`config.mk`:
```
export PLATFORM = asap7
export DESIGN_NAME = misr_signature_engine
export DESIGN_NICKNAME = d
export VERILOG_FILES = /design/src/rtl/misr_signature_engine.sv
export SDC_FILE = /design/constraint.sdc
export NUM_CORES = 1
export LEC_CHECK = 0
export BUFFER_PORTS_ARGS = -buffer_cell BUFx4_ASAP7_75t_R
export CAP_MARGIN = 20
export CORE_MARGIN = 1
export CORE_UTILIZATION = 38
export CORNER = BC
export DETAILED_ROUTE_END_ITERATION = 10
export SYNTH_ARGS = -nofsm -noshare
export SYNTH_HDL_FRONTEND = slang
export SYNTH_SLANG_ARGS = --single-unit
```
`constraint.sdc`:
```
# times in ps, capacitances in fF
create_clock -name clk -period 504 [get_ports clk]
set_input_delay 75.6 -clock clk [delete_from_list [all_inputs] [get_ports clk]]
set_output_delay 75.6 -clock clk [all_outputs]
set_load 2 [all_outputs]
```
`src/rtl/misr_signature_engine.sv`:
```
// Multiple-input signature register for BIST response compaction.
// Runs a counted, valid-qualified session and compares the final signature against a golden value.
module misr_signature_engine #(
    parameter int unsigned      WIDTH = 5,
    parameter logic [WIDTH-1:0] POLY  = 5'b11011,
    parameter logic [WIDTH-1:0] SEED  = '0,
    parameter int unsigned      CNT_W = 16
) (
    input  logic             clk,
    input  logic             rst,
    input  logic             start,
    input  logic             abort,
    input  logic [CNT_W-1:0] len,
    input  logic             din_valid,
    input  logic [WIDTH-1:0] din,
    input  logic [WIDTH-1:0] golden,
    output logic             busy,
    output logic             done,
    output logic             pass,
    output logic [WIDTH-1:0] signature
);

    typedef enum logic [1:0] {StIdle, StRun, StDone} state_e;

    state_e             state_q, state_d;
    logic [WIDTH-1:0]   sig_q, sig_d;
    logic [WIDTH-1:0]   next_sig;
    logic [CNT_W-1:0]   rem_q, rem_d;
    logic               pass_q, pass_d;

    // One compaction step: shift, fold the MSB back through the taps, absorb the word.
    always_comb begin
        next_sig    = '0;
        next_sig[0] = (POLY[0] & sig_q[WIDTH-1]) ^ din[0];
        for (int i = 1; i < int'(WIDTH); i++) begin
            next_sig[i] = sig_q[i-1] ^ (POLY[i] & sig_q[WIDTH-1]) ^ din[i];
        end
    end

    always_comb begin
        state_d = state_q;
        sig_d   = sig_q;
        rem_d   = rem_q;
        pass_d  = pass_q;
        unique case (state_q)
            StIdle: begin
                // Abort outranks start here, so a simultaneous pair never opens a session.
                if (!abort && start) begin
                    sig_d = SEED;
                    if (len != '0) begin
                        rem_d   = len;
                        pass_d  = 1'b0;
                        state_d = StRun;
                    end else begin
                        pass_d  = (SEED == golden);
                        state_d = StDone;
                    end
                end
            end
            StRun: begin
                if (abort) begin
                    pass_d  = 1'b0;
                    state_d = StIdle;
                end else if (din_valid) begin
                    sig_d = next_sig;
                    rem_d = rem_q - CNT_W'(1);
                    if (rem_q == CNT_W'(1)) begin
                        pass_d  = (next_sig == golden);
                        state_d = StDone;
                    end
                end
            end
            StDone: begin
                if (abort) begin
                    pass_d = 1'b0;
                end
                state_d = StIdle;
            end
            default: state_d = StIdle;
        endcase
    end

    always_ff @(posedge clk or negedge rst) begin
        if (!rst) begin
            state_q <= StIdle;
            sig_q   <= SEED;
            rem_q   <= '0;
            pass_q  <= 1'b0;
        end else begin
            state_q <= state_d;
            sig_q   <= sig_d;
            rem_q   <= rem_d;
            pass_q  <= pass_d;
        end
    end

    assign busy      = (state_q == StRun);
    assign done      = (state_q == StDone);
    assign pass      = pass_q;
    assign signature = sig_q;

endmodule

```
==> summary.md, run 1 <==
| Metric | Value |
|---|---|
| Outcome | finished clean |
| Crit-path cells | INVx2 > NAND2x1 > INVx2 > BUFx4 |
| H-tree Lvls | 1 |
| Sw Pwr | 120 uW |
| Fin crit share | 0.658 |
| Simple-gate portion of the synthesized area | 0.166 |
| Post-detailed-route via-to-cell ratio | 6.67 |
| Clk_skew | 3.47 ps |
| Die Area | 105 um^2 |
| Grt ovf | 0 |
| Post-Syn Instances | 188 |
| P_int | 201 uW |
| Largest net degree at the start of global routing | 29 |
| Setup_tns | 0 ps |
| Crit path buffers/inverters | 3 |
| Clock power frac | 0.123 |
| Area share of fa/ha/maj cells after synthesis | 0 |
| Pleak | 0.0156 uW |
| Max clock buf depth | 2 |
| # setup viols final | 0 |
| Fraction of layout cells with a size suffix above 1 | 0.354 |
| Num CTS Buffers | 3 |
| Vias in the first global route | 1847 |
| Critical path class | reg -> out |
| Yosys warns | 1 |
| Register area share after synthesis | 0.352 |
| Startpoint Class | register |
| Root Buffer | BUFx2 |
| Unrepaired setup endpoints after global routing | false |
| # Post-CTS Setup Buffers | 0 |
| CP max-delay cell | NAND2x1 |
| Post-cts repair resize count | 0 |
| CTS Hold Bufs | 0 |
| TritonCTS clock tree | built |
| Final Hold Viols | 0 |
| Multi-input logic area | 14.5 um^2 |
| Die W | 10.2 um |
| Compound-cell area share of the yosys netlist | 0.313 |
| Placer congestion estimate | 0.550 |
| Diodes inserted | 0 |
| PwrDens | 10100 nW/um^2 |
| Via Count | 2022 |
| Dpl hpwl | 416 um |
| Num ports | 39 |
| Clk pin slew, worst setup/hold paths | 31 ps |
| Commonest cells after routing, fill and taps aside | 38 x BUFx4, 24 x DFFASRHQNx1, 24 x TIEHIx1 |
| VDD IR max | 1.90 mV |
| Yosys cell types | 34 |
| Syn avg cell area | 0.137 um^2 |
| Register Area | 9.10 um^2 |
| Relative slew slack | 0.489 |
| Worst setup EP type | primary output |
| Minimum clock period | 332 ps |
| Port-buffer cells | 38 |
| Antenna Nets Post-Route | 0 |
| Xor and xnor area share after synthesis | 0.0807 |
| Die Height | 10.2 um |
| Core Util, Final | 0.477 |
| Clock latency on the worst-skew pair | 37 ps |
| Drt wl/cell | 1.76 um |
| Crit-path leading delay family | buffers and inverters |
| Most frequent CP cell | INVx2 |
| Total Routing Usage GR | 0.0650 |
| Clk sink count | 24 |
| Site row count | 30 |
| Initial core utilization | 0.389 |
| Largest family of logic cells by synthesized area | compound AO/OA/AOI/OAI gates |
| Worst path required time | 428 ps |
| Most common cell after layout, fill and taps aside | BUFx4 |
| Fillcell total | 383 |
| Global-route wire length before repair | 856 um |
| Layout area overhead | 22.9% |
| Core Area | 66.5 um^2 |
| Pre-Repair DR Iteration Count | 2 |
| Yosys reg bits | 24 |
| DRT iter0 DRCs | 38 |
| Comb power frac | 0.468 |
| Max frequency | 3.01 GHz |
| Final WL | 534 um |
| Nets | 275 |
| Least-Margin Pin Slew | 163 ps |
| Max-cap violations | 0 |
| Worst Hold Class | reg -> reg |
| Switching Fraction | 0.375 |
| Reg power frac | 0.409 |
| Mapped Area | 25.8 um^2 |
| Residual DRC | 0 |
| Critical Path AT | 256 ps |
| Fin. max-slew vios | 0 |
| Worst-path maximum fanout | 28 |
| Largest stage delay, worst path | 70 ps |
synth_stat cells (all sizes together):
cell type | instances | area share
OR3 | 3 | 0.010
OR5 | 1 | 0.0045
INV | 24 | 0.042
OA211 | 6 | 0.027
TIEHI | 1 | 0.0017
DFFASRHQN | 24 | 0.35
XOR2 | 5 | 0.031
OA21 | 7 | 0.028
AND5 | 2 | 0.0090
AND2 | 11 | 0.037
AND3 | 9 | 0.030
OAI21 | 7 | 0.032
AOI211 | 1 | 0.0068
AO32 | 8 | 0.036
OAI22 | 5 | 0.028
AOI22 | 4 | 0.023
NAND2 | 5 | 0.017
AOI21 | 12 | 0.054
OA22 | 1 | 0.0056
OR4 | 7 | 0.028
AND4 | 5 | 0.020
AO22 | 2 | 0.010
AO21 | 16 | 0.054
OR2 | 1 | 0.0034
NOR2 | 2 | 0.0068
BUF | 10 | 0.043
AO31 | 1 | 0.0090
XNOR2 | 8 | 0.050
power by group through the flow:
stage / clock network, uW / logic [uW] / registers [uW]
final: 39.6 / 150 / 131
after floorplan: 0 / 128 / 126
after detailed placement: 0 / 150 / 133
after CTS: 41.0 / 151 / 131
after global routing: 42.0 / 157 / 134
after global placement: 0 / 150 / 134
cells by family after synthesis:
group                  Yosys count
flip-flops                      24
AO/OA/AOI/OAI                   70
buffers and inverters           34
other                            1
AND/OR/NAND/NOR                 46
XOR/XNOR                        13
path summary, 6_finish.rpt:
kind / to / from / depth (start not counted) / slack, ps
worst min-delay path: pass$_DFFE_PN0P_ / pass$_DFFE_PN0P_ / 1 / 39
worst max-delay path: busy / state_q[0]$_DFFE_PN0P_ / 4 / 172
min in group asynchronous: rem_q[13]$_DFFE_PN0P_ / rst / 1 / 41
worst max register to register: pass$_DFFE_PN0P_ / state_q[0]$_DFFE_PN0P_ / 6 / 235
worst min register to register: pass$_DFFE_PN0P_ / pass$_DFFE_PN0P_ / 1 / 39
max in group asynchronous: rem_q[5]$_DFFE_PN0P_ / rst / 1 / 448
registers in the layout (all words and copies together), names as in the netlist:
name,count
pass,1
signature,5
state_q,2
rem_q,16
layer usage:
layer	routed length, um	track usage	vias up
M1	-	-	765
M2	221	0.162	1110
M3	245	0.117	118
M4	39	0.0172	29
M5	27	0.0221	0
M6	0	0	0
M7	0	0	-
through the flow:
step           power, uW  worst slack (ps)  instances  cell area [um^2]  hold WS [ps]
6_report             321               172        303              31.7          38.5
5_1_grt              333               161        303              31.7          39.3
4_1_cts              323               172        303              31.7          38.9
3_5_place_dp         284               215        299              31.3          38.4
3_3_place_gp         283               215        299              31.3          38.3
2_1_floorplan        255               271        211              26.8          37.0
area by class of cell:
class / instances / area share
Tie cell: 24 / 0.0331
Tap cell: 60 / 0.0551
Multi-Input combinational cell: 129 / 0.456
Clock buffer: 4 / 0.0124
Inverter: 24 / 0.0345
Sequential cell: 24 / 0.287
Timing Repair Buffer: 38 / 0.122
(Power assumes the default switching activity.)
==> run 2: changes to the inputs <==
clock period = 290 ps   (was 504 ps; I/O delays follow)
==> summary.md, run 2 (synthesis results as in run 1) <==
| Metric | Value |
|---|---|
| Final Hold Viols | 0 (unchanged) |
| CTS Hold Bufs | 0 (unchanged) |
| Critical Path AT | 251 ps (-5 ps) |
| Commonest cells after routing, fill and taps aside | 38 x BUFx4, 24 x DFFASRHQNx1, 24 x TIEHIx1 |
| Worst-path maximum fanout | 19 (-32%) |
| Initial core utilization | 0.389 (unchanged) |
| Die Area | 105 um^2 (unchanged) |
| Global-route wire length before repair | 862 um (+0.70%) |
| Final WL | 532 um (-0.37%) |
| TritonCTS clock tree | built |
| Clk pin slew, worst setup/hold paths | 31 ps (about the same) |
| Max clock buf depth | 2 (unchanged) |
| Nets | 278 (+1.1%) |
| Num ports | 39 (unchanged) |
| Grt ovf | 0 (unchanged) |
| H-tree Lvls | 1 (unchanged) |
| # setup viols final | 0 (unchanged) |
| Least-Margin Pin Slew | 64.8 ps (-98.7 ps) |
| Via Count | 2005 (-0.84%) |
| Max reg flops | 16 (unchanged) |
| Clock latency on the worst-skew pair | 37 ps (about the same) |
| Worst path required time | 314 ps (-114 ps) |
| Post-detailed-route via-to-cell ratio | 6.57 (-1.5%) |
| Worst setup EP type | register |
| Critical path class | reg -> reg |
| Relative slew slack | 0.797 (+0.308) |
| Setup_tns | 0 ps (unchanged) |
| PwrDens | 17100 nW/um^2 (+69%) |
| Diodes inserted | 0 (unchanged) |
| Max-cap violations | 0 (unchanged) |
| Site row count | 30 (unchanged) |
| Minimum clock period | 226 ps |
| Drt wl/cell | 1.74 um (-1.0%) |
| Dpl hpwl | 429 um (+3.1%) |
| # Post-CTS Setup Buffers | 0 (unchanged) |
| Die Height | 10.2 um (unchanged) |
| Fin crit share | 0.780 |
| Final worst slack | 63.7 ps (-109 ps) |
| Placer congestion estimate | 0.532 (-3.4%) |
| Worst Hold Class | in -> async |
| Largest net degree at the start of global routing | 25 (-14%) |
| Antenna Nets Post-Route | 0 (unchanged) |
| Fin. max-slew vios | 0 (unchanged) |
| Dpl ws | 45.8 ps (-169 ps) |
| Biggest register | rem_q |
| Startpoint Class | register |
| Clk_skew | 4.49 ps (+1.02 ps) |
| Num CTS Buffers | 3 (unchanged) |
| Fraction of layout cells with a size suffix above 1 | 0.359 (+0.00527) |
| Pre-Repair DR Iteration Count | 4 (+2) |
| Port-buffer cells | 38 (unchanged) |
| Clk sink count | 24 (unchanged) |
| Vias in the first global route | 1915 (+3.7%) |
| Core Area | 66.5 um^2 (unchanged) |
| Outcome | finished clean |
| Max frequency | 4.42 GHz |
| DRT iter0 DRCs | 62 (+63%) |
| Root Buffer | BUFx2 |
| Total Routing Usage GR | 0.0662 (+0.00114) |
| Post-cts repair resize count | 0 (unchanged) |
| Worst-case reg-to-reg path depth | 5 (-1) |
| Fillcell total | 388 (+1.3%) |
| VDD IR max | 3.86 mV (+100%) |
| Die W | 10.2 um (unchanged) |
| Unrepaired setup endpoints after global routing | false |
| Most common cell after layout, fill and taps aside | BUFx4 |
| Layout area overhead | 23.2% |
| Pleak | 0.0157 uW (+0.66%) |
| Residual DRC | 0 (unchanged) |
## run 2: changes by cell type in the layout (fill, tap and decap cells not counted)
cell / before / now
BUFx3: 0 / 3
BUFx8: 1 / 0
## run 2: layout make-up
type                    instances  area, um^2  share of cell area
clock buffers                   3       0.219             0.00687
multi-input cells             129        14.5               0.455
repair buffers                 41        4.14               0.130
tie cells                      24        1.05              0.0330
flip-flops and latches         24        9.10               0.286
well taps                      60        1.75              0.0550
inverters                      24        1.09              0.0344
## run 2: per-stage QoR
step	instance area (um^2)	hold slack, ps	total power [uW]	util	instances
global placement	31.6	38.2	495	0.475	302
global route	31.8	7.94	565	0.479	305
floorplan	26.8	26.6	443	-	211
CTS	31.8	9.47	546	0.479	305
finish	31.8	8.93	544	0.479	305
detailed placement	31.6	38.7	496	0.475	302
## run 2: routing by layer
layer,vias up,wire (um),global-route usage
M2,1068,209,0.158
M5,0,26,0.0267
M4,32,50,0.0192
M1,770,-,-
M7,-,0,0
M6,0,0,0
M3,135,246,0.121
## run 2: where the power goes
part           internal (uW)  switching (uW)
logic                    148             115
clock network           14.3            37.8
registers                172            56.3
## run 2: final timing paths
check,slack [ps],end,from
min,9,rem_q[15]$_DFFE_PN0P_,rst
max reg2reg,64,rem_q[15]$_DFFE_PN0P_,state_q[0]$_DFFE_PN0P_
min reg2reg,39,pass$_DFFE_PN0P_,pass$_DFFE_PN0P_
max,64,rem_q[15]$_DFFE_PN0P_,state_q[0]$_DFFE_PN0P_
max in group asynchronous,265,signature[3]$_DFFE_PN0P_,rst
min in group clk,21,rem_q[2]$_DFFE_PN0P_,len[2]
## run 2: critical path, cell delays in order, from the launching register on
cell and delay (ps):
DFFASRHQNx1 65, AND2x2 25, AO21x1 17, OA211x2 50
OA211x2 42, OAI22x1 11
==> run 3: changes to the inputs <==
clock period = 220 ps   (was 290 ps; I/O delays follow)
==> summary.md, run 3 (synthesis results as in run 1) <==
| Metric | Value |
|---|---|
| Switching Fraction | 0.381 (-0.00338) |
| Worst Hold Class | in -> async |
| Relative slew slack | 0.827 (+0.0291) |
| Via Count | 2087 (+4.1%) |
| Worst reg2reg path endpoint | rem_q[8]$_DFFE_PN0P_ |
| Site row count | 30 (unchanged) |
| Highest metal used | M5 |
| Outcome | finished clean |
| Critical Path AT | 176 ps (-75 ps) |
| Biggest register | rem_q |
| Worst setup EP type | primary output |
| Final WL | 559 um (+5.1%) |
| Worst-case reg-to-reg path depth | 6 (+1) |
| Dpl hpwl | 444 um (+3.4%) |
| Max clock buf depth | 2 (unchanged) |
| Largest net degree at the start of global routing | 25 (unchanged) |
| Crit Reg-Reg Startpoint | state_q[0]$_DFFE_PN0P_ |
| Num ports | 39 (unchanged) |
| TritonCTS clock tree | built |
| Vias in the first global route | 1981 (+3.4%) |
| Die Area | 105 um^2 (unchanged) |
| Antenna Nets Post-Route | 0 (unchanged) |
| Crit path buffers/inverters | 3 (+3) |
| H-tree Lvls | 1 (unchanged) |
| Fin. max-slew vios | 0 (unchanged) |
| Grt ovf | 0 (unchanged) |
| # setup viols final | 0 (unchanged) |
| Final Hold Viols | 0 (unchanged) |
| Clk pin slew, worst setup/hold paths | 29 ps (-2 ps) |
| Die W | 10.2 um (unchanged) |
| Placer congestion estimate | 0.538 (+1.1%) |
| Total Routing Usage GR | 0.0694 (+0.00320) |
| Max frequency | 4.79 GHz |
| Setup_tns | 0 ps (unchanged) |
| Max reg flops | 16 (unchanged) |
| Unrepaired setup endpoints after global routing | false |
| PwrDens | 22300 nW/um^2 (+31%) |
| Worst-path maximum fanout | 9 (-10) |
| Least-Margin Pin Slew | 55.5 ps (-9.30 ps) |
| Sw Pwr | 279 uW (+33%) |
| Initial core utilization | 0.389 (unchanged) |
| Max-cap violations | 0 (unchanged) |
| # Post-CTS Setup Buffers | 0 (unchanged) |
| Fillcell total | 389 (+0.26%) |
| Core Area | 66.5 um^2 (unchanged) |
| CP startpoint | state_q[0]$_DFFE_PN0P_ |
| Die Height | 10.2 um (unchanged) |
| Num CTS Buffers | 3 (unchanged) |
| Clock latency on the worst-skew pair | 36 ps (about the same) |
| DRT iter0 DRCs | 64 (+3.2%) |
| Layout area overhead | 26.7% |
| Reg power frac | 0.403 (-0.017) |
| Drt wl/cell | 1.77 um (+1.7%) |
| DR WL M3 | 268 um (+8.9%) |
| Clk sink count | 24 (unchanged) |
| Clk_skew | 3.39 ps (-1.10 ps) |
| Largest stage delay, worst path | 56 ps (-9 ps) |
| P_int | 453 uW (+35%) |
| Reg2Reg Setup Slack | 20 ps (-44 ps) |
| Root Buffer | BUFx2 |
| Minimum clock period | 209 ps |
| Port-buffer cells | 38 (unchanged) |
| Layout Cells excl Fill | 315 (+3.3%) |
| Most frequent CP cell | INVx2 |
| Fraction of layout cells with a size suffix above 1 | 0.384 (+0.0251) |
| Crit-path cells | INVx2 > NAND2x1 > INVx2 > BUFx4 |
| Most common cell after layout, fill and taps aside | BUFx4 |
| Post-detailed-route via-to-cell ratio | 6.63 (+0.79%) |
| VDD IR max | 4.15 mV (+7.6%) |
| Startpoint Class | register |
| Commonest cells after routing, fill and taps aside | 38 x BUFx4, 24 x DFFASRHQNx1, 24 x TIEHIx1 |
| Pre-Repair DR Iteration Count | 2 (-2) |
| Clock power frac | 0.093 (-0.003) |
| Routed M2 length | 220 um (+5.3%) |
| Crit-path leading delay family | buffers and inverters |
| Routed wl M4 | 46 um (-8.0%) |
| Diodes inserted | 0 (unchanged) |
| Placed cells | 311 (+3.0%) |
| Worst path required time | 187 ps (-127 ps) |
| Comb power frac | 0.504 (+0.020) |
| Global-route wire length before repair | 902 um (+4.6%) |
| Pleak | 0.0168 uW (+6.7%) |
| Residual DRC | 0 (unchanged) |
| Critical path class | reg -> out |
| CP max-delay cell | DFFASRHQNx1 |
| Nets | 288 (+3.6%) |
| Fin crit share | 0.948 |
run 3: area by class of cell:
cell class / instances / area [um^2] / share of cell area
repair buffers: 51 / 5.06 / 0.154
inverters: 24 / 1.09 / 0.0334
well taps: 60 / 1.75 / 0.0534
multi-input cells: 129 / 14.5 / 0.442
clock buffers: 3 / 0.219 / 0.00668
tie cells: 24 / 1.05 / 0.0321
flip-flops and latches: 24 / 9.10 / 0.278
run 3: worst max-delay path by stage:
stage / depth (start not counted) / end
2_1_floorplan: 7 / pass$_DFFE_PN0P_
3_3_place_gp: 7 / rem_q[8]$_DFFE_PN0P_
5_1_grt: 4 / busy
4_1_cts: 4 / busy
6_report: 4 / busy
3_5_place_dp: 7 / rem_q[12]$_DFFE_PN0P_
run 3: metal layers:
metal / track usage / up-vias
M2: 0.162 / 1152
M5: 0.0242 / 0
M7: 0 / -
M3: 0.132 / 113
M6: 0 / 0
M4: 0.0200 / 32
M1: - / 790
run 3: stage by stage:
step	total power, uW	util	setup slack [ps]	cell area (um^2)	hold slack, ps
after floorplan	583	-	26.2	26.8	16.1
after global placement	667	0.488	12.3	32.5	38.1
after detailed placement	668	0.488	11.4	32.5	39.2
after CTS	734	0.491	10.3	32.7	0.207
after global routing	759	0.493	3.87	32.7	10.4
final	732	0.493	11.4	32.7	8.93
run 3: repair_timing:
action | 4_1_cts | 5_1_grt
hold buffers | 0 | 1
setup endpoints to repair | 0 | 0
resized for setup | 0 | 0
hold endpoints to repair | 0 | 2
run 3: power by group through the flow:
stage,Sequential [uW],Combinational (uW),Clock [uW]
finish,295,369,67.7
global route,300,386,72.7
CTS,295,370,69.7
detailed placement,299,369,0
global placement,300,367,0
floorplan,290,294,0
